Note: the PDK is modified. The flow below ran on ASAP7 with modified .lib files, in which the cells' delays, pin capacitances and power were randomly rescaled. The results are therefore not those of the original ASAP7. The other PDK files (.lef, .gds, wire RC) are unchanged.

<file path="config.mk">
export PLATFORM = asap7
export DESIGN_NAME = exce_capture
export DESIGN_NICKNAME = d
export VERILOG_FILES = /design/src/rtl/exce_pkg.sv /design/src/rtl/exce_prio.sv /design/src/rtl/exce_capture.sv
export SDC_FILE = /design/constraint.sdc
export NUM_CORES = 1
export LEC_CHECK = 0
export ABC_AREA = 1
export BUFFER_PORTS_ARGS = -buffer_cell BUFx2_ASAP7_75t_R
export CORE_ASPECT_RATIO = 1.2
export CORE_MARGIN = 1
export CORE_UTILIZATION = 47
export CORNER = TC
export DETAILED_ROUTE_END_ITERATION = 12
export PLACE_DENSITY = 0.81
export RECOVER_POWER = 50
export SYNTH_ARGS = -nofsm -noshare
export SYNTH_HDL_FRONTEND = slang
export SYNTH_SLANG_ARGS = --single-unit
export TC_NLDM_LIB_FILES = /design/modified/asap7sc7p5t_AO_RVT_TT_nldm_211120.lib /design/modified/asap7sc7p5t_INVBUF_RVT_TT_nldm_220122.lib /design/modified/asap7sc7p5t_OA_RVT_TT_nldm_211120.lib /design/modified/asap7sc7p5t_SIMPLE_RVT_TT_nldm_211120.lib /design/modified/asap7sc7p5t_SEQ_RVT_TT_nldm_220123.lib
</file>
<file path="constraint.sdc">
# times in ps, capacitances in fF
create_clock -name clk -period 341 [get_ports clk]
set_input_delay 68.2 -clock clk [delete_from_list [all_inputs] [get_ports clk]]
set_output_delay 68.2 -clock clk [all_outputs]
set_load 1 [all_outputs]
</file>
<file path="src/rtl/exce_pkg.sv">
// Shared exception-capture definitions: fault vector bit map, mcause codes and states.
package exce_pkg;

    localparam int unsigned FLT_W = 9;

    // flt_vec bit indices
    localparam int unsigned FLT_INS_MIS   = 0;
    localparam int unsigned FLT_INS_ACC   = 1;
    localparam int unsigned FLT_LD_MIS    = 2;
    localparam int unsigned FLT_LD_ACC    = 3;
    localparam int unsigned FLT_ST_MIS    = 4;
    localparam int unsigned FLT_ST_ACC    = 5;
    localparam int unsigned FLT_INS_PAGE  = 6;
    localparam int unsigned FLT_LD_PAGE   = 7;
    localparam int unsigned FLT_ST_PAGE   = 8;

    // mcause exception codes
    localparam logic [3:0] CAUSE_INS_MIS  = 4'd0;
    localparam logic [3:0] CAUSE_INS_ACC  = 4'd1;
    localparam logic [3:0] CAUSE_LD_MIS   = 4'd4;
    localparam logic [3:0] CAUSE_LD_ACC   = 4'd5;
    localparam logic [3:0] CAUSE_ST_MIS   = 4'd6;
    localparam logic [3:0] CAUSE_ST_ACC   = 4'd7;
    localparam logic [3:0] CAUSE_INS_PAGE = 4'd12;
    localparam logic [3:0] CAUSE_LD_PAGE  = 4'd13;
    localparam logic [3:0] CAUSE_ST_PAGE  = 4'd15;

    typedef enum logic {
        ST_IDLE = 1'b0,
        ST_PEND = 1'b1
    } exce_state_e;

endpackage

</file>
<file path="src/rtl/exce_prio.sv">
// Fixed-priority selection of one fault out of the effective fault vector.
module exce_prio
    import exce_pkg::*;
(
    input  logic [FLT_W-1:0] vec,
    output logic             any,
    output logic [3:0]       code
);

    always_comb begin
        any  = |vec;
        code = 4'd0;
        if (vec[FLT_INS_PAGE])      code = CAUSE_INS_PAGE;
        else if (vec[FLT_INS_ACC])  code = CAUSE_INS_ACC;
        else if (vec[FLT_INS_MIS])  code = CAUSE_INS_MIS;
        else if (vec[FLT_ST_MIS])   code = CAUSE_ST_MIS;
        else if (vec[FLT_LD_MIS])   code = CAUSE_LD_MIS;
        else if (vec[FLT_ST_PAGE])  code = CAUSE_ST_PAGE;
        else if (vec[FLT_LD_PAGE])  code = CAUSE_LD_PAGE;
        else if (vec[FLT_ST_ACC])   code = CAUSE_ST_ACC;
        else if (vec[FLT_LD_ACC])   code = CAUSE_LD_ACC;
    end

endmodule

</file>
<file path="src/rtl/exce_capture.sv">
// Captures the highest-priority fault into mcause/mtval registers and holds it
// until the trap unit acknowledges; faults arriving while pending are counted.
module exce_capture
    import exce_pkg::*;
#(
    parameter int unsigned XLEN   = 32,
    parameter int unsigned MMU_EN = 1,
    parameter int unsigned CNT_W  = 8
) (
    input  logic             clk,
    input  logic             rst,
    input  logic [FLT_W-1:0] flt_vec,
    input  logic [XLEN-1:0]  flt_addr,
    input  logic             exc_ack,
    input  logic             flush,
    output logic             exc_vld,
    output logic [3:0]       exc_cause,
    output logic [XLEN-1:0]  exc_tval,
    output logic [CNT_W-1:0] drop_cnt
);

    // Page-fault bits are masked off entirely when there is no MMU
    localparam logic [FLT_W-1:0] FLT_MASK = (MMU_EN != 0) ? 9'h1FF : 9'h03F;

    exce_state_e      state;
    logic [FLT_W-1:0] eff_vec;
    logic             flt_any;
    logic [3:0]       flt_code;

    assign eff_vec = flt_vec & FLT_MASK;

    exce_prio u_prio (
        .vec  (eff_vec),
        .any  (flt_any),
        .code (flt_code)
    );

    always_ff @(posedge clk) begin
        if (rst) begin
            state     <= ST_IDLE;
            exc_vld   <= 1'b0;
            exc_cause <= 4'd0;
            exc_tval  <= '0;
            drop_cnt  <= '0;
        end else if (flush) begin
            state   <= ST_IDLE;
            exc_vld <= 1'b0;
        end else begin
            case (state)
                ST_IDLE: begin
                    if (flt_any) begin
                        state     <= ST_PEND;
                        exc_vld   <= 1'b1;
                        exc_cause <= flt_code;
                        exc_tval  <= flt_addr;
                    end
                end
                ST_PEND: begin
                    if (exc_ack) begin
                        if (flt_any) begin
                            exc_cause <= flt_code;
                            exc_tval  <= flt_addr;
                        end else begin
                            state   <= ST_IDLE;
                            exc_vld <= 1'b0;
                        end
                    end else if (flt_any && (drop_cnt != {CNT_W{1'b1}})) begin
                        drop_cnt <= drop_cnt + CNT_W'(1);
                    end
                end
                default: begin
                    state   <= ST_IDLE;
                    exc_vld <= 1'b0;
                end
            endcase
        end
    end

endmodule

</file>
<file path="asap7_excerpts/config.mk">
# Excerpt of asap7/config.mk
# A value set with ?= is a default, which the design's own settings replace.
export DONT_USE_CELLS          = *x1p*_ASAP7* *xp*_ASAP7*
export DONT_USE_CELLS          += SDF* ICG*
export PLACE_DENSITY ?= 0.60
export MIN_ROUTING_LAYER       ?= M2
export MIN_CLK_ROUTING_LAYER   ?= M4
export MAX_ROUTING_LAYER       ?= M7
</file>
<file path="asap7_excerpts/tech.lef">
# Excerpt of asap7/lef/asap7_tech_1x_201209.lef
LAYER M1
  TYPE ROUTING ;
  DIRECTION VERTICAL ;
  PITCH 0.036 ;
  WIDTH 0.018 ;
END M1
LAYER M2
  TYPE ROUTING ;
  DIRECTION HORIZONTAL ;
  WIDTH 0.018 ;
  PITCH 0.045 0.036 ;
END M2
LAYER M3
  TYPE ROUTING ;
  DIRECTION VERTICAL ;
  PITCH 0.036 ;
  WIDTH 0.018 ;
END M3
LAYER M4
  TYPE ROUTING ;
  DIRECTION HORIZONTAL ;
  PITCH 0.048 ;
  WIDTH 0.024 ;
END M4
LAYER M5
  TYPE ROUTING ;
  DIRECTION VERTICAL ;
  PITCH 0.048 ;
  WIDTH 0.024 ;
END M5
LAYER M6
  TYPE ROUTING ;
  DIRECTION HORIZONTAL ;
  PITCH 0.064 ;
  WIDTH 0.032 ;
END M6
LAYER M7
  TYPE ROUTING ;
  DIRECTION VERTICAL ;
  PITCH 0.064 ;
  WIDTH 0.032 ;
  TYPE ROUTING ;
  DIRECTION VERTICAL ;
END M7
# Excerpt of asap7/lef/asap7sc7p5t_28_R_1x_220121a.lef
SITE asap7sc7p5t
  CLASS CORE ;
  SIZE 0.054 BY 0.270 ;
END asap7sc7p5t
</file>
<file path="asap7_excerpts/setRC.tcl">
# Excerpt of asap7/setRC.tcl
# kohm/um and fF/um, for estimates until the routed wires are extracted.
set_layer_rc -layer M2 -resistance 4.62311E-02 -capacitance 1.84542E-01
set_layer_rc -layer M3 -resistance 3.63251E-02 -capacitance 1.53955E-01
set_layer_rc -layer M4 -resistance 2.03083E-02 -capacitance 1.89434E-01
set_layer_rc -layer M5 -resistance 1.93005E-02 -capacitance 1.71593E-01
set_layer_rc -layer M6 -resistance 1.18619E-02 -capacitance 1.76146E-01
set_layer_rc -layer M7 -resistance 1.25311E-02 -capacitance 1.47030E-01
set_wire_rc -signal -resistance 3.23151E-02 -capacitance 1.73323E-01
set_wire_rc -clock -resistance 5.13971E-02 -capacitance 1.44549E-01
</file>
<file path="asap7_excerpts/modified/cells.lib">
/* modified .lib: these are not the original PDK's values */
/* An excerpt, not the whole library; the values are the modified ones that the flow read. It holds,
   for a selection of cell families, the type with the most instances after synthesis of the first
   run. It also covers part of the worst setup path after layout of the first run. Some of that
   path's arcs have their delay table, with only the index points near the path's slews and loads.
   The other tables are samples, cut to their first index points. Units and nominal conditions, the
   same in each file, are given once. Other cells, attributes and tables are omitted. */
/* /design/modified/asap7sc7p5t_AO_RVT_TT_nldm_211120.lib (modified) */
library (asap7sc7p5t_AO_RVT_TT_nldm_211120) {
  delay_model : table_lookup;
  capacitive_load_unit (1,ff);
  leakage_power_unit : "1pW";
  time_unit : "1ps";
  voltage_unit : "1V";
  nom_voltage : 0.7;
  lu_table_template (delay_template_7x7_x1) {
    variable_1 : input_net_transition;
    variable_2 : total_output_net_capacitance;
  }
  power_lut_template (power_template_7x7_x1) {
    variable_1 : input_transition_time;
    variable_2 : total_output_net_capacitance;
  }
  cell (AOI21x1_ASAP7_75t_R) {
    area : 0.11664;
    leakage_power () {
      value : 285.658;
    }
    pin (Y) {
      direction : output;
      function : "(!A1 * !B) + (!A2 * !B)";
      timing () {
        related_pin : "A2";
        timing_sense : negative_unate;
        timing_type : combinational;
        cell_rise (delay_template_7x7_x1) {
          index_1 ("10, 20");
          index_2 ("0.36, 0.72");
          values ( \
            "10.7153, 12.2059", \
            "13.0926, 14.8221" \
          );
        }
      }
      internal_power () {
        related_pin : "B";
        when : "(!A1 * !A2)";
        rise_power (power_template_7x7_x1) {
          index_1 ("5, 10");
          index_2 ("0.36, 0.72");
          values ( \
            "0.152194, 0.154562", \
            "0.148747, 0.151693" \
          );
        }
      }
    }
    pin (A1) {
      direction : input;
      capacitance : 0.890016;
    }
    pin (A2) {
      direction : input;
      capacitance : 0.770631;
    }
    pin (B) {
      direction : input;
      capacitance : 0.907496;
    }
  }
}
/* /design/modified/asap7sc7p5t_INVBUF_RVT_TT_nldm_220122.lib (modified) */
library (asap7sc7p5t_INVBUF_RVT_TT_nldm_211120) {
  lu_table_template (delay_template_7x7_x1) {
    variable_1 : input_net_transition;
    variable_2 : total_output_net_capacitance;
  }
  power_lut_template (power_template_7x7_x1) {
    variable_1 : input_transition_time;
    variable_2 : total_output_net_capacitance;
  }
  cell (BUFx2_ASAP7_75t_R) {
    area : 0.0729;
    leakage_power () {
      value : 206.003;
    }
    pin (Y) {
      direction : output;
      function : "A";
      timing () {
        related_pin : "A";
        timing_sense : positive_unate;
        timing_type : combinational;
        cell_rise (delay_template_7x7_x1) {
          index_1 ("5, 10, 20");
          index_2 ("1.44, 2.88, 5.76");
          values ( \
            "25.3659, 30.3322, 39.2814", \
            "28.0285, 32.8905, 42.0037", \
            "32.8674, 37.7622, 46.6719" \
          );
        }
      }
    }
    pin (A) {
      direction : input;
      capacitance : 0.448794;
    }
  }
  cell (INVx1_ASAP7_75t_R) {
    area : 0.04374;
    leakage_power () {
      value : 85.4352;
    }
    pin (Y) {
      direction : output;
      function : "!A";
      internal_power () {
        related_pin : "A";
        rise_power (power_template_7x7_x1) {
          index_1 ("5, 10, 20");
          index_2 ("0.72, 1.44");
          values ( \
            "0.0923978, 0.0948153", \
            "0.0883401, 0.0906209", \
            "0.0869174, 0.0883591" \
          );
        }
      }
    }
    pin (A) {
      direction : input;
      capacitance : 0.564134;
    }
  }
  cell (INVx2_ASAP7_75t_R) {
    area : 0.05832;
    pin (Y) {
      direction : output;
      function : "!A";
      timing () {
        related_pin : "A";
        timing_sense : negative_unate;
        timing_type : combinational;
        cell_fall (delay_template_7x7_x1) {
          index_1 ("10, 20, 40, 80");
          index_2 ("1.44, 2.88, 5.76, 11.52");
          values ( \
            "11.4032, 15.3494, 22.6344, 37.2589", \
            "14.9683, 20.2447, 28.2465, 42.7894", \
            "19.6557, 26.9485, 37.8011, 54.2304", \
            "25.6455, 35.7335, 50.9192, 72.9612" \
          );
        }
      }
    }
    pin (A) {
      direction : input;
      capacitance : 1.08546;
    }
  }
}
/* /design/modified/asap7sc7p5t_OA_RVT_TT_nldm_211120.lib (modified) */
library (asap7sc7p5t_OA_RVT_TT_nldm_211120) {
  lu_table_template (delay_template_7x7_x1) {
    variable_1 : input_net_transition;
    variable_2 : total_output_net_capacitance;
  }
  cell (OA21x2_ASAP7_75t_R) {
    area : 0.10206;
    leakage_power () {
      value : 224.056;
    }
    pin (Y) {
      direction : output;
      function : "(A1 * B) + (A2 * B)";
      timing () {
        related_pin : "A1";
        timing_sense : positive_unate;
        timing_type : combinational;
        cell_rise (delay_template_7x7_x1) {
          index_1 ("5, 10");
          index_2 ("1.44, 2.88");
          values ( \
            "35.549, 41.7645", \
            "38.1122, 44.3235" \
          );
        }
      }
    }
    pin (A1) {
      direction : input;
      capacitance : 0.404919;
    }
    pin (A2) {
      direction : input;
      capacitance : 0.42697;
    }
    pin (B) {
      direction : input;
      capacitance : 0.418037;
    }
  }
}
/* /design/modified/asap7sc7p5t_SIMPLE_RVT_TT_nldm_211120.lib (modified) */
library (asap7sc7p5t_SIMPLE_RVT_TT_nldm_211120) {
  lu_table_template (delay_template_7x7_x1) {
    variable_1 : input_net_transition;
    variable_2 : total_output_net_capacitance;
  }
  cell (AND2x4_ASAP7_75t_R) {
    area : 0.1458;
    leakage_power () {
      value : 515.266;
    }
    pin (Y) {
      direction : output;
      function : "(A * B)";
      timing () {
        related_pin : "A";
        timing_sense : positive_unate;
        timing_type : combinational;
        cell_rise (delay_template_7x7_x1) {
          index_1 ("5, 10, 20");
          index_2 ("2.88, 5.76");
          values ( \
            "26.3045, 31.2628", \
            "27.9759, 32.9442", \
            "31.1046, 36.0533" \
          );
        }
      }
    }
    pin (A) {
      direction : input;
      capacitance : 0.920538;
    }
    pin (B) {
      direction : input;
      capacitance : 0.887775;
    }
  }
  cell (NAND2x2_ASAP7_75t_R) {
    area : 0.1458;
    leakage_power () {
      value : 242.686;
    }
    pin (Y) {
      direction : output;
      function : "(!A) + (!B)";
    }
    pin (A) {
      direction : input;
      capacitance : 1.53764;
    }
    pin (B) {
      direction : input;
      capacitance : 1.63162;
    }
  }
  cell (NAND3x1_ASAP7_75t_R) {
    area : 0.16038;
    pin (Y) {
      direction : output;
      function : "(!A) + (!B) + (!C)";
      timing () {
        related_pin : "B";
        timing_sense : negative_unate;
        timing_type : combinational;
        cell_rise (delay_template_7x7_x1) {
          index_1 ("20, 40, 80");
          index_2 ("2.88, 5.76");
          values ( \
            "51.0583, 73.3346", \
            "65.4648, 87.8607", \
            "89.4248, 116.584" \
          );
        }
      }
    }
    pin (A) {
      direction : input;
      capacitance : 1.03486;
    }
    pin (B) {
      direction : input;
      capacitance : 1.00826;
    }
    pin (C) {
      direction : input;
      capacitance : 0.9664;
    }
  }
  cell (NOR2x1_ASAP7_75t_R) {
    area : 0.08748;
    leakage_power () {
      value : 187.103;
    }
    pin (Y) {
      direction : output;
      function : "(!A * !B)";
    }
    pin (A) {
      direction : input;
      capacitance : 0.871183;
    }
    pin (B) {
      direction : input;
      capacitance : 0.884947;
    }
  }
  cell (NOR3x1_ASAP7_75t_R) {
    area : 0.16038;
    pin (Y) {
      direction : output;
      function : "(!A * !B * !C)";
      timing () {
        related_pin : "B";
        timing_sense : negative_unate;
        timing_type : combinational;
        cell_rise (delay_template_7x7_x1) {
          index_1 ("40, 80");
          index_2 ("0.72, 1.44");
          values ( \
            "19.9789, 24.1196", \
            "24.2632, 29.6077" \
          );
        }
      }
    }
    pin (A) {
      direction : input;
      capacitance : 1.14478;
    }
    pin (B) {
      direction : input;
      capacitance : 1.11204;
    }
    pin (C) {
      direction : input;
      capacitance : 1.07462;
    }
  }
  cell (NOR3x2_ASAP7_75t_R) {
    area : 0.2916;
    pin (Y) {
      direction : output;
      function : "(!A * !B * !C)";
      timing () {
        related_pin : "A";
        timing_sense : negative_unate;
        timing_type : combinational;
        cell_fall (delay_template_7x7_x1) {
          index_1 ("80, 160");
          index_2 ("5.76, 11.52, 23.04");
          values ( \
            "40.2651, 54.8772, 77.6485", \
            "54.506, 74.5933, 104.568" \
          );
        }
      }
    }
    pin (A) {
      direction : input;
      capacitance : 2.31668;
    }
    pin (B) {
      direction : input;
      capacitance : 2.2656;
    }
    pin (C) {
      direction : input;
      capacitance : 2.08998;
    }
  }
  cell (OR4x1_ASAP7_75t_R) {
    area : 0.10206;
    leakage_power () {
      value : 146.564;
    }
    pin (Y) {
      direction : output;
      function : "(A) + (B) + (C) + (D)";
      timing () {
        related_pin : "A";
        timing_sense : positive_unate;
        timing_type : combinational;
        cell_rise (delay_template_7x7_x1) {
          index_1 ("5, 10, 20");
          index_2 ("0.72, 1.44, 2.88");
          values ( \
            "16.1958, 19.8746, 26.8622", \
            "18.2297, 21.8911, 28.8852", \
            "21.7276, 25.3912, 32.3944" \
          );
        }
      }
    }
    pin (A) {
      direction : input;
      capacitance : 0.429246;
    }
    pin (B) {
      direction : input;
      capacitance : 0.397336;
    }
    pin (C) {
      direction : input;
      capacitance : 0.394399;
    }
    pin (D) {
      direction : input;
      capacitance : 0.408407;
    }
  }
  cell (XOR2x2_ASAP7_75t_R) {
    area : 0.16038;
    leakage_power () {
      value : 603.023;
    }
    pin (Y) {
      direction : output;
      function : "(A * !B) + (!A * B)";
      timing () {
        related_pin : "A";
        timing_sense : positive_unate;
        timing_type : combinational;
        when : "!B";
        cell_rise (delay_template_7x7_x1) {
          index_1 ("5, 10");
          index_2 ("1.44, 2.88, 5.76");
          values ( \
            "24.1892, 28.2916, 35.3224", \
            "25.4559, 29.5555, 36.5862" \
          );
        }
      }
    }
    pin (A) {
      direction : input;
      capacitance : 0.79192;
    }
    pin (B) {
      direction : input;
      capacitance : 0.835947;
    }
  }
}
/* /design/modified/asap7sc7p5t_SEQ_RVT_TT_nldm_220123.lib (modified) */
library (asap7sc7p5t_SEQ_RVT_TT_nldm_220123) {
  lu_table_template (delay_template_7x7) {
    variable_1 : input_net_transition;
    variable_2 : total_output_net_capacitance;
  }
  power_lut_template (passive_power_template_7x1) {
    variable_1 : input_transition_time;
  }
  cell (DFFHQNx1_ASAP7_75t_R) {
    area : 0.2916;
    leakage_power () {
      value : 404.337;
    }
    pin (QN) {
      direction : output;
      function : "IQN";
      timing () {
        related_pin : "CLK";
        timing_sense : non_unate;
        timing_type : rising_edge;
        cell_rise (delay_template_7x7) {
          index_1 ("40, 80, 160");
          index_2 ("0.72, 1.44, 2.88, 5.76");
          values ( \
            "89.9145, 97.5793, 110.05, 130.935", \
            "101.606, 109.241, 121.719, 142.611", \
            "117.487, 125.13, 137.611, 158.513" \
          );
        }
      }
    }
    pin (CLK) {
      direction : input;
      capacitance : 0.398778;
      internal_power () {
        when : "(!D * !QN)";
        fall_power (passive_power_template_7x1) {
          index_1 ("5, 10, 20");
          values ( \
            "0.482023, 0.47914, 0.474185" \
          );
        }
      }
    }
    pin (D) {
      direction : input;
      capacitance : 0.46941;
    }
    ff (IQN,IQNN) {
      clocked_on : "CLK";
      next_state : "!D";
    }
  }
}
</file>
Results with the modified .lib:
==> The excerpt's cells in the synthesized netlist of the first run <==
{ "synth_cells_by_type": {"columns": ["cell_type", "n", "total_area_um2"], "rows": [
  ["INVx1", 83, 3.630],
  ["DFFHQNx1", 46, 13.414],
  ["AOI21x1", 46, 5.365],
  ["NOR2x1", 14, 1.225],
  ["NOR3x1", 7, 1.123],
  ["INVx2", 6, 0.350],
  ["BUFx2", 5, 0.364],
  ["NOR3x2", 3, 0.875],
  ["XOR2x2", 3, 0.481],
  ["AND2x4", 2, 0.292],
  ["NAND2x2", 2, 0.292],
  ["NAND3x1", 1, 0.160],
  ["OA21x2", 1, 0.102],
  ["OR4x1", 1, 0.102],
  ["other types (14)", 67, 7.946],
  ["total", 287, 35.721]
]} }

==> Worst setup path after layout of the first run, arc by arc <==
With extracted wires. A load is pins plus wire; the timer also models wire resistance, so a delay can differ from the table's value at that load.
{ "layout_launch": {"kind": "reg-to-reg", "launch_clk_at_ps": 80.8} }
{ "layout_arcs": {"columns": ["cell_type", "arc", "edges", "wire_delay_in_ps", "input_transition_ps", "fanout", "output_load_fF", "cell_delay_ps"], "rows": [
  ["DFFHQNx1", "CLK->QN", "rise->rise", 0.0, 58.3, 3, 2.55, 112.4],
  ["INVx2", "A->Y", "rise->fall", 0.2, 54.4, 3, 3.44, 32.4],
  ["NAND3x1", "B->Y", "fall->rise", 0.2, 37.7, 2, 3.52, 68.6],
  ["NOR3x2", "A->Y", "rise->fall", 0.3, 86.2, 6, 8.15, 47.1],
  ["NOR3x1", "B->Y", "fall->rise", 1.3, 54.9, 1, 1.33, 25.4],
  ["INVx2", "A->Y", "rise->fall", 0.2, 28.8, 1, 0.82, 14.4],
  ["AOI21x1", "A2->Y", "fall->rise", 0.0, 14.5, 1, 0.59, 12.8]
]} }
{ "layout_capture": {"arrival_time_ps": 396.2, "t_required_ps": 398.4, "path_slack_ps": 2.2} }

Results with the modified .lib:
==> results.txt, run 1 <==
clock buffer depth = 2
Max Clk Rate = 2950 MHz
row count = 35
max-cap violations = 0
RSZ-0062 raised after global routing = true
cell family with most CP delay = simple AND/OR/NAND/NOR gates
Routed WL = 648 µm
Nets = 439
CTS Buf Count = 5
sequential element share of the synthesized area = 0.376
Sink Count = 46
syn_area_per_cell = 0.124 µm²
Tcrit/Tclk final = 0.993
diodes inserted = 0
slowest stage delay, CP = 112 ps
vias per cell = 5.36
hold slack = 7.37 ps
final hold violations = 0
wire per inst = 1.39 µm
number of global-route vias before repair = 2514
final setup skew = 7.36 ps
Least-Margin Pin Slew = 109 ps
CP max stage cell = DFFHQNx1
DIE HEIGHT = 11.6 µm
worst reg-to-reg path cell count = 6
synthesized flop and latch total = 46
ANT nets after route = 0
Yosys cell types = 28
Initial Util = 0.479
min-delay src = flt_addr[19]
gr usage total = 0.0698
CTS root buf = BUFx2
WS Path Type = flop to flop
TNS Setup = 0 ps
worst path arrival time = 396 ps
initial DRC count = 25
Pre-antenna DRT Iters = 2
IO Port Bufs = 89
post-layout util = 0.616
warnings from Yosys = 1
CP Capture Type = flop
TritonCTS clock tree = done
worst flop-to-flop path startpoint = drop_cnt[3]$_SDFFE_PP0P_
total power = 0.000299 W
WHS Endpoint = exc_tval[19]$_SDFFE_PP0P_
later-pin clock latency in the skew report = 81 ps
area growth from synthesis to final layout = 28.4%
Die X = 9.96 µm
Worst EP required = 398 ps
I/O pins = 90
die area = 115 µm²
Mapped Cells = 287
crit path launch type = flop
cell leakage power = 69.4 nW
status = complete, no violations
Final Setup Violations = 0
Vias = 2493
Cell Area, Synth = 35.7 µm²
first-pass GRT wire length = 1.07 mm
Final min period = 339 ps
H-tree depth = 2
Hold Path Depth = 4
share of layout cells above drive strength 1 = 0.395
filler instances = 403
final max-slew violation count = 0
max_slew headroom = 0.660
largest net degree at the start of global routing = 38
CP most frequent cell = INVx2
Synthesized Nets = 332
cells along the critical path = INVx2 -> NAND3x1 -> NOR3x2 -> NOR3x1 -> INVx2 -> AOI21x1
core area = 74.5 µm²
Worst Path Max Fanout = 6
reg2reg setup slack = 2 ps
peak supply drop = 0.00347 V
Crit Reg-Reg Endpoint = drop_cnt[2]$_SDFFE_PP0P_
pwr/cell area = 6520 mW/mm²
routability cong. = 0.519
CTS clk-pin slew, worst paths = 58 ps
hpwl dp = 507 µm
Hold WC Path Type = input pin to flop
DRC errors left = 0
CP bufs+invs = 2
GRT overflow = 0
Worst Setup SP = drop_cnt[3]$_SDFFE_PP0P_
==> logic make-up after synthesis <==
family | after synthesis | share of synthesized area
buffers and inverters | 107 | 0.176
DFF | 46 | 0.376
AOI/OAI and AO/OA | 92 | 0.287
and+or+nand+nor | 38 | 0.143
xor gates and xnor gates | 4 | 0.0180
==> Yosys cell counts <==
| library cell | instances | area (µm²) |
|---|---|---|
| NOR3x1 | 7 | 1.12 |
| INVx4 | 2 | 0.175 |
| OR4x1 | 1 | 0.102 |
| BUFx4f | 2 | 0.233 |
| AOI21x1 | 46 | 5.37 |
| AND2x4 | 2 | 0.292 |
| NOR2x1 | 14 | 1.22 |
| XNOR2x2 | 1 | 0.160 |
| NAND2x2 | 2 | 0.292 |
| INVx1 | 83 | 3.63 |
| INVx3 | 1 | 0.0729 |
| NAND2x1 | 1 | 0.0875 |
| AO31x2 | 2 | 0.467 |
| BUFx6f | 4 | 0.583 |
| AO21x1 | 37 | 3.24 |
| AND2x2 | 1 | 0.0875 |
| BUFx2 | 5 | 0.365 |
| NOR2x2 | 6 | 0.875 |
| AOI221x1 | 1 | 0.204 |
| NOR3x2 | 3 | 0.875 |
| NAND3x1 | 1 | 0.160 |
| BUFx12f | 3 | 0.787 |
| INVx2 | 6 | 0.350 |
| INVx5 | 1 | 0.102 |
| DFFHQNx1 | 46 | 13.4 |
| OA21x2 | 1 | 0.102 |
| AOI211x1 | 5 | 0.875 |
| XOR2x2 | 3 | 0.481 |
==> metal layers <==
| metal | routed length [µm] | global-route usage |
|---|---|---|
| M2 | 242 | 0.152 |
| M3 | 299 | 0.134 |
| M4 | 69 | 0.0287 |
| M5 | 36 | 0.0269 |
| M6 | 0 | 0 |
| M7 | 0 | 0 |
==> layout make-up <==
type | count | area [µm²] | share of cell area
clock buffers | 7 | 0.875 | 0.0191
multi-input cells | 134 | 16.0 | 0.349
clock inverters | 1 | 0.0729 | 0.00159
flip-flops and latches | 46 | 13.4 | 0.292
well taps | 70 | 2.04 | 0.0445
inverters | 93 | 4.39 | 0.0956
repair buffers | 114 | 9.08 | 0.198
==> worst register-to-register path: cells and delay by family (launching register included) <==
kind                   cells  stage delay, ps
and+or+nand+nor            3             143
DFF                        1             112
buffers and inverters      2              47
AOI/OAI and AO/OA          1              13
==> cells in the final DEF, fill, tap and decap left out <==
cell,n
INVx3,3
AO21x1,37
NOR3x2,3
XOR2x2,3
NAND2x2,2
BUFx6f,6
NOR2x2,6
AOI211x1,5
INVx4,2
NOR3x1,7
AO31x2,2
BUFx2,91
AND2x2,1
AND2x4,2
OA21x2,1
AOI221x1,1
INVx1,80
NAND2x1,1
NAND3x1,1
XNOR2x2,1
DFFHQNx1,46
BUFx24,1
OR4x1,1
INVx5,1
AOI21x1,46
NOR2x1,14
BUFx3,23
INVx2,8
==> worst max path at each step <==
| stage | end | slack [ps] | cells after the start |
|---|---|---|---|
| after global placement | exc_tval[24]$_SDFFE_PP0P_ | 14 | 9 |
| after CTS | drop_cnt[0] | 0.09 | 3 |
| after global routing | drop_cnt[2]$_SDFFE_PP0P_ | -16 | 6 |
| final | drop_cnt[2]$_SDFFE_PP0P_ | 2 | 6 |
| after detailed placement | exc_tval[17]$_SDFFE_PP0P_ | 5 | 9 |
| after floorplan | drop_cnt[1]$_SDFFE_PP0P_ | 9 | 6 |
==> where the power goes <==
part / internal, W / leakage (nW) / total, W / switching (W)
clock: 0.0000468 / 1.83 / 0.0000937 / 0.0000469
sequential: 0.000142 / 18.3 / 0.000149 / 0.00000641
combinational: 0.0000268 / 49.3 / 0.0000567 / 0.0000299
total: 0.000216 / 69.4 / 0.000299 / 0.0000832
==> per-stage QoR <==
stage | cell area (µm²) | worst slack [ps] | instances
floorplan | 35.7 | 8.81 | 287
global placement | 43.5 | 14.3 | 443
detailed placement | 43.5 | 5.03 | 443
CTS | 45.0 | 0.0944 | 456
global route | 45.9 | -15.9 | 465
finish | 45.9 | 2.25 | 465
==> flip-flops by register name, summed over array words and instances (netlist names) <==
name	flops
state	1
exc_vld	1
exc_tval	32
exc_cause	4
drop_cnt	8
==> what timing repair did <==
| action | in CTS | in global routing |
|---|---|---|
| gates resized for setup | 4 | 5 |
| hold buffers | 0 | 0 |
| setup endpoints to repair | 6 | 11 |
| setup buffers | 5 | 9 |
Power figures use the tool's default switching activity.
==> run 2, diff against run 1 <==
==> constraint.sdc (replaced) <==
# times in ps, capacitances in fF
create_clock -name clk -period 341 [get_ports clk]
set_input_delay 68.2 -clock clk [delete_from_list [all_inputs] [get_ports clk]]
set_output_delay 68.2 -clock clk [all_outputs]
set_load 0.5 [all_outputs]
Results with the modified .lib:
==> run 2 against run 1 <==
Effect of this change:
- cell count is the same
- critical path type unchanged
- total power is 0.65% lower
- the flow now finishes with violations (negative setup slack)
- die area did not move
- flip-flop and latch count unchanged
- via count fell by 0.28%
- worst hold slack is essentially flat
- largest power group unchanged
- routed wire length increased by 0.93%
- utilization down 0.12 points
- fmax down 0.86%
- highest routed layer unchanged
==> results.txt, run 2 (same netlist as run 1, synthesis figures left out) <==
status = finished with violations
failing checks = negative setup slack
hold slack = 7.38 ps (+0.00498 ps)
later-pin clock latency in the skew report = 81 ps (about the same)
Least-Margin Pin Slew = 109 ps (+0.420 ps)
CTS root buf = BUFx2
CTS Buf Count = 5 (unchanged)
pwr/cell area = 6490 mW/mm² (-0.46%)
fin cells = 465 (unchanged)
number of global-route vias before repair = 2512 (-0.080%)
max FFs per register = 32 (unchanged)
hold_buf cts = 0 (unchanged)
max-cap violations = 0 (unchanged)
Routed WL = 654 µm (+0.93%)
DRC errors left = 0 (unchanged)
gr usage total = 0.0697 (about the same)
first-pass GRT wire length = 1.07 mm (-0.19%)
Tcrit/Tclk final = 1.00 (+0.00865)
Most flops, register = exc_tval
CP Capture Type = flop
RSZ-0062 raised after global routing = true
Die X = 9.96 µm (unchanged)
final max-slew violation count = 0 (unchanged)
ANT nets after route = 0 (unchanged)
placed cell areas = 43.5 µm² (unchanged)
max_slew headroom = 0.658 (-0.00131)
I/O pins = 90 (unchanged)
crit path launch type = flop
Pre-antenna DRT Iters = 2 (unchanged)
H-tree depth = 2 (unchanged)
Initial Util = 0.479 (unchanged)
peak supply drop = 0.00346 V (about the same)
Nets = 439 (unchanged)
hpwl dp = 507 µm (unchanged)
placed cells = 443 (unchanged)
Max Clk Rate = 2930 MHz (-0.86%)
final setup skew = 7.59 ps (+0.231 ps)
most common cell after layout, fill and taps aside = BUFx2
fin worst setup slack = -0.704 ps (-2.95 ps)
Final Setup Violations = 1 (+1)
largest net degree at the start of global routing = 38 (unchanged)
CTS clk-pin slew, worst paths = 58 ps (about the same)
worst path arrival time = 402 ps (+6 ps)
core area = 74.5 µm² (unchanged)
area growth from synthesis to final layout = 28.2%
clock buffer depth = 2 (unchanged)
cell leakage power = 69.0 nW (-0.68%)
row count = 35 (unchanged)
share of layout cells above drive strength 1 = 0.395 (unchanged)
Largest regs = exc_tval (32), drop_cnt (8), exc_cause (4)
wire per inst = 1.41 µm (+0.93%)
fin area = 45.8 µm² (-0.19%)
initial DRC count = 31 (+24%)
diodes inserted = 0 (unchanged)
most frequent cells in the layout = BUFx2, INVx1, AOI21x1, DFFHQNx1, AO21x1
vias per cell = 5.35 (-0.28%)
Sink Count = 46 (unchanged)
total power = 0.000297 W (-0.65%)
Worst Path Max Fanout = 6 (unchanged)
IO Port Bufs = 89 (unchanged)
GRT overflow = 0 (unchanged)
Vias = 2486 (-0.28%)
Worst EP required = 401 ps (+3 ps)
die area = 115 µm² (unchanged)
TritonCTS clock tree = done
final hold violations = 0 (unchanged)
WS Path Type = flop to flop
Final min period = 342 ps (+2.95 ps)
routability cong. = 0.519 (unchanged)
DIE HEIGHT = 11.6 µm (unchanged)
Hold WC Path Type = input pin to flop
==> run 2: cell types whose count changed in the layout (fill, tap and decap cells not counted) <==
cell,before,now
BUFx3,23,22
BUFx6f,6,5
BUFx2,91,93
==> run 2: final timing paths <==
| check | cells past startpoint | start | to | slack (ps) |
|---|---|---|---|---|
| worst max-delay path | 7 | drop_cnt[2]$_SDFFE_PP0P_ | drop_cnt[4]$_SDFFE_PP0P_ | -0.7 |
| worst min-delay path | 4 | flt_addr[19] | exc_tval[19]$_SDFFE_PP0P_ | 7 |
| worst max register to register | 7 | drop_cnt[2]$_SDFFE_PP0P_ | drop_cnt[4]$_SDFFE_PP0P_ | -0.7 |
| worst min register to register | 1 | exc_tval[30]$_SDFFE_PP0P_ | exc_tval[30]$_SDFFE_PP0P_ | 73 |
==> run 2: stage by stage <==
step	TNS [ps]	util	setup WS, ps
2_1_floorplan	0	-	9.01
3_3_place_gp	0	0.584	14.3
3_5_place_dp	0	0.584	5.03
4_1_cts	0	0.604	1.21
5_1_grt	-67.1	0.615	-15.9
6_report	-0.704	0.615	-0.704
==> run 2: critical path: stages, from the launching register on <==
cell	delay, ps
DFFHQNx1	99
BUFx3	38
NOR3x2	23
NAND3x1	57
NOR3x2	47
NOR3x1	27
INVx2	15
AOI21x1	13
==> run 2: layout make-up <==
type | count | area [µm²]
Fill cell | 407 | 28.7
Multi-Input combinational cell | 134 | 16.0
Sequential cell | 46 | 13.4
Timing Repair Buffer | 114 | 9.00
Inverter | 93 | 4.39
Tap cell | 70 | 2.04
Clock buffer | 7 | 0.875
Clock inverter | 1 | 0.0729
==> run 2: layer usage <==
metal	up-vias	part of all wire	GRT usage	wire length, µm
M7	-	0	0	0
M6	0	0	0	0
M5	0	0.055	0.0269	36
M4	44	0.10	0.0287	66
M3	126	0.46	0.134	304
M2	1238	0.38	0.152	246
M1	1078	-	-	-
==> run 2: timing repair <==
action / in CTS / in global routing
resized for setup: 3 / 3
setup buffers: 5 / 9
endpoints found under the setup margin: 5 / 11
==> run 2: where the power goes <==
part           switching (W)  leakage [nW]  internal [W]
clock              0.0000471          1.83     0.0000468
sequential        0.00000641          18.3      0.000142
combinational      0.0000279          48.9     0.0000266
total              0.0000814          69.0      0.000216
==> run 3, diff against run 2 <==
ABC_AREA = default   (was 1)
CORE_UTILIZATION = 46   (was 47)
Results with the modified .lib:
==> run 3 against run 2 <==
Effect of this change:
- the run still ends with negative setup slack unresolved
- combinational power down 3%
- first-iteration DRC count up 110%
- die area down 6.7%
- clock-buffer cell count unchanged
- critical path type unchanged
- largest cell class is now sequential cells
==> results.txt, run 3 <==
status = finished with violations
failing checks = negative setup slack
placed cell areas = 38.4 µm² (-12%)
first-pass GRT wire length = 925 µm (-14%)
Yosys top cell by area = DFFHQNx1
final hold violations = 0 (unchanged)
Most flops, register = exc_tval
ANT nets after route = 0 (unchanged)
warnings from Yosys = 1 (unchanged)
Hold Path Depth = 2 (-2)
final setup skew = 7.02 ps (-0.578 ps)
worst path arrival time = 426 ps (+24 ps)
share of layout cells above drive strength 1 = 0.525 (+0.130)
syn_area_per_cell = 0.121 µm² (-3.1%)
Nets = 387 (-12%)
pwr/cell area = 6660 mW/mm² (+2.7%)
max_slew headroom = 0.814 (+0.156)
Sw Ratio = 0.263 (-0.0111)
DRC errors left = 0 (unchanged)
I/O pins = 90 (unchanged)
peak supply drop = 0.00160 V (-54%)
synth cell count leaders = INVx1, DFFHQNx1, BUFx2, NAND2x1, OA211x2
most frequent cells in the layout = BUFx2, INVx1, DFFHQNx1, NAND2x1, OA211x2
sequential element share of the synthesized area = 0.418 (+0.0425)
Mapped Cells = 266 (-7.3%)
Int Pwr = 0.000197 W (-8.6%)
crit path launch type = flop
cell leakage power = 58.3 nW (-15%)
Largest regs = exc_tval (32), drop_cnt (8), exc_cause (4)
Hold WC Path Type = input pin to flop
gr usage total = 0.0666 (-0.00307)
fin area = 40.1 µm² (-12%)
IO Port Bufs = 89 (unchanged)
area growth from synthesis to final layout = 25.1%
Logic pwr share = 0.198 (+0.014)
max FFs per register = 32 (unchanged)
max-cap violations = 0 (unchanged)
hold slack = 4.58 ps (-2.80 ps)
CTS root buf = BUFx2
TritonCTS clock tree = done
Die X = 9.62 µm (-3.4%)
most common cell after layout, fill and taps aside = BUFx2
reg2reg setup slack = -2 ps (-2 ps)
synthesized flop and latch total = 46 (unchanged)
Cell Area, Synth = 32.1 µm² (-10%)
multi-input logic area = 12.3 µm² (-23%)
TNS Setup = -2.25 ps (-1.54 ps)
WHS Endpoint = drop_cnt[7]$_SDFFE_PP0P_
worst flop-to-flop path startpoint = drop_cnt[3]$_SDFFE_PP0P_
RSZ-0062 raised after global routing = true
Pre-antenna DRT Iters = 2 (unchanged)
GRT overflow = 0 (unchanged)
Top FF cell, synth = DFFHQNx1
Final Setup Violations = 1 (unchanged)
Final min period = 343 ps (+1.54 ps)
hpwl dp = 443 µm (-13%)
worst reg-to-reg path cell count = 5 (-2)
min-delay src = rst
final max-slew violation count = 0 (unchanged)
total power = 0.000267 W (-10%)
H-tree depth = 2 (unchanged)
Max Clk Rate = 2910 MHz (-0.45%)
CP Capture Type = flop
later-pin clock latency in the skew report = 80 ps (about the same)
Synthesized Nets = 311 (-6.3%)
CTS Buf Count = 5 (unchanged)
clock buffer depth = 2 (unchanged)
Sink Count = 46 (unchanged)
row count = 33 (-5.7%)
number of global-route vias before repair = 2294 (-8.7%)
Vias = 2311 (-7.0%)
Least-Margin Pin Slew = 59.4 ps (-49.9 ps)
Initial Util = 0.476 (-0.00304)
die area = 107 µm² (-6.7%)
Yosys cell types = 21 (-25%)
core area = 67.4 µm² (-9.6%)
hold_buf cts = 0 (unchanged)
vias per cell = 5.65 (+5.7%)
Clk pwr share = 0.249 (-0.067)
initial DRC count = 66 (+110%)
Routed WL = 609 µm (-6.9%)
wire per inst = 1.49 µm (+5.9%)
FF/Latch Area = 13.4 µm² (unchanged)
length of routed M3 wiring = 270 µm (-11%)
fraction of registers with async set/reset = 0 (unchanged)
M4 wire length = 68 µm (+3.0%)
Psw = 0.0000703 W (-14%)
fin worst setup slack = -2.25 ps (-1.54 ps)
synth top area cells = DFFHQNx1, OA211x2, NAND2x1
Seq pwr share = 0.553 (+0.053)
DRT M2 WL = 229 µm (-6.9%)
routability cong. = 0.512 (-1.4%)
largest net degree at the start of global routing = 37 (-2.6%)
Worst EP required = 424 ps (+22 ps)
post-layout util = 0.596 (-0.0188)
WS Path Type = flop to flop
Tcrit/Tclk final = 1.01 (+0.00453)
share of the synthesized area in the top cell type = 0.418 (+0.0425)
filler instances = 366 (-10%)
DIE HEIGHT = 11.1 µm (-3.5%)
top-count cell post-synth = INVx1
Crit Reg-Reg Endpoint = drop_cnt[6]$_SDFFE_PP0P_
diodes inserted = 0 (unchanged)
CTS clk-pin slew, worst paths = 54 ps (-3 ps)
Worst Path Max Fanout = 5 (-1)
[run 3: changes by cell type in the layout (fill, tap and decap cells not counted), sizes merged, moves of 5 or more]
cell	previous run	this run
NOR3	10	1
BUF	121	126
AO21	37	2
NOR2	20	5
NAND2	3	36
AND3	0	5
OA211	0	34
INV	94	53
AOI21	46	7
OR3	0	5
[run 3: what timing repair did]
item | CTS | global route
pin swaps | 3 | 1
gates resized for setup | 2 | 11
cloned | 0 | 2
endpoints found under the setup margin | 8 | 43
setup buffers | 1 | 6
[run 3: cell families (layout without fill, tap and decap cells)]
logic type      Yosys count  after routing  synth area share
xor+xnor                  4              4            0.0200
simple gates             66             66             0.189
flops                    46             46             0.418
compound gates           48             48             0.175
buf+inv                 102            179             0.199
[run 3: worst max-delay path, stage by stage, from the launching register on]
cell	delay, ps
DFFHQNx1	99
OR4x1	56
OR5x1	66
AND4x2	43
AO21x1	23
OA211x2	57
[run 3: metal layers]
| metal | GRT usage | share of wire | vias up |
|---|---|---|---|
| M1 | - | - | 963 |
| M7 | 0 | 0 | - |
| M5 | 0.0355 | 0.067 | 0 |
| M6 | 0 | 0 | 0 |
| M2 | 0.133 | 0.38 | 1155 |
| M3 | 0.125 | 0.44 | 147 |
| M4 | 0.0354 | 0.11 | 46 |
[run 3: worst max-delay path by stage]
stage | startpoint | endpoint | slack [ps] | cells after the start
2_1_floorplan | drop_cnt[1]$_SDFFE_PP0P_ | drop_cnt[6]$_SDFFE_PP0P_ | -42 | 7
5_1_grt | drop_cnt[3]$_SDFFE_PP0P_ | drop_cnt[6]$_SDFFE_PP0P_ | -10 | 5
4_1_cts | state$_SDFF_PP0_ | exc_tval[24]$_SDFFE_PP0P_ | 0.2 | 5
3_5_place_dp | flt_vec[6] | drop_cnt[6]$_SDFFE_PP0P_ | -28 | 6
3_3_place_gp | flt_vec[6] | drop_cnt[6]$_SDFFE_PP0P_ | -25 | 6
6_report | drop_cnt[3]$_SDFFE_PP0P_ | drop_cnt[6]$_SDFFE_PP0P_ | -2 | 5
[run 3: power by group through the flow]
stage | logic, W | registers, W | clock network, W
2_1_floorplan | 0.0000423 | 0.000153 | 0
3_3_place_gp | 0.0000500 | 0.000154 | 0
3_5_place_dp | 0.0000505 | 0.000154 | 0
4_1_cts | 0.0000511 | 0.000148 | 0.0000681
5_1_grt | 0.0000564 | 0.000149 | 0.0000726
6_report | 0.0000529 | 0.000148 | 0.0000667
[run 3: stage by stage]
stage	instances	setup WS [ps]
2_1_floorplan	266	-42.2
3_3_place_gp	392	-25.1
3_5_place_dp	392	-27.8
4_1_cts	401	0.204
5_1_grt	409	-9.93
6_report	409	-2.25
[run 3: cell type report]
type / instances / area share
sequential: 46 / 0.334
multi-input combinational: 118 / 0.307
timing repair buffer: 119 / 0.237
inverter: 52 / 0.0588
tap: 66 / 0.0479
clock buffer: 7 / 0.0138
clock inverter: 1 / 0.00145
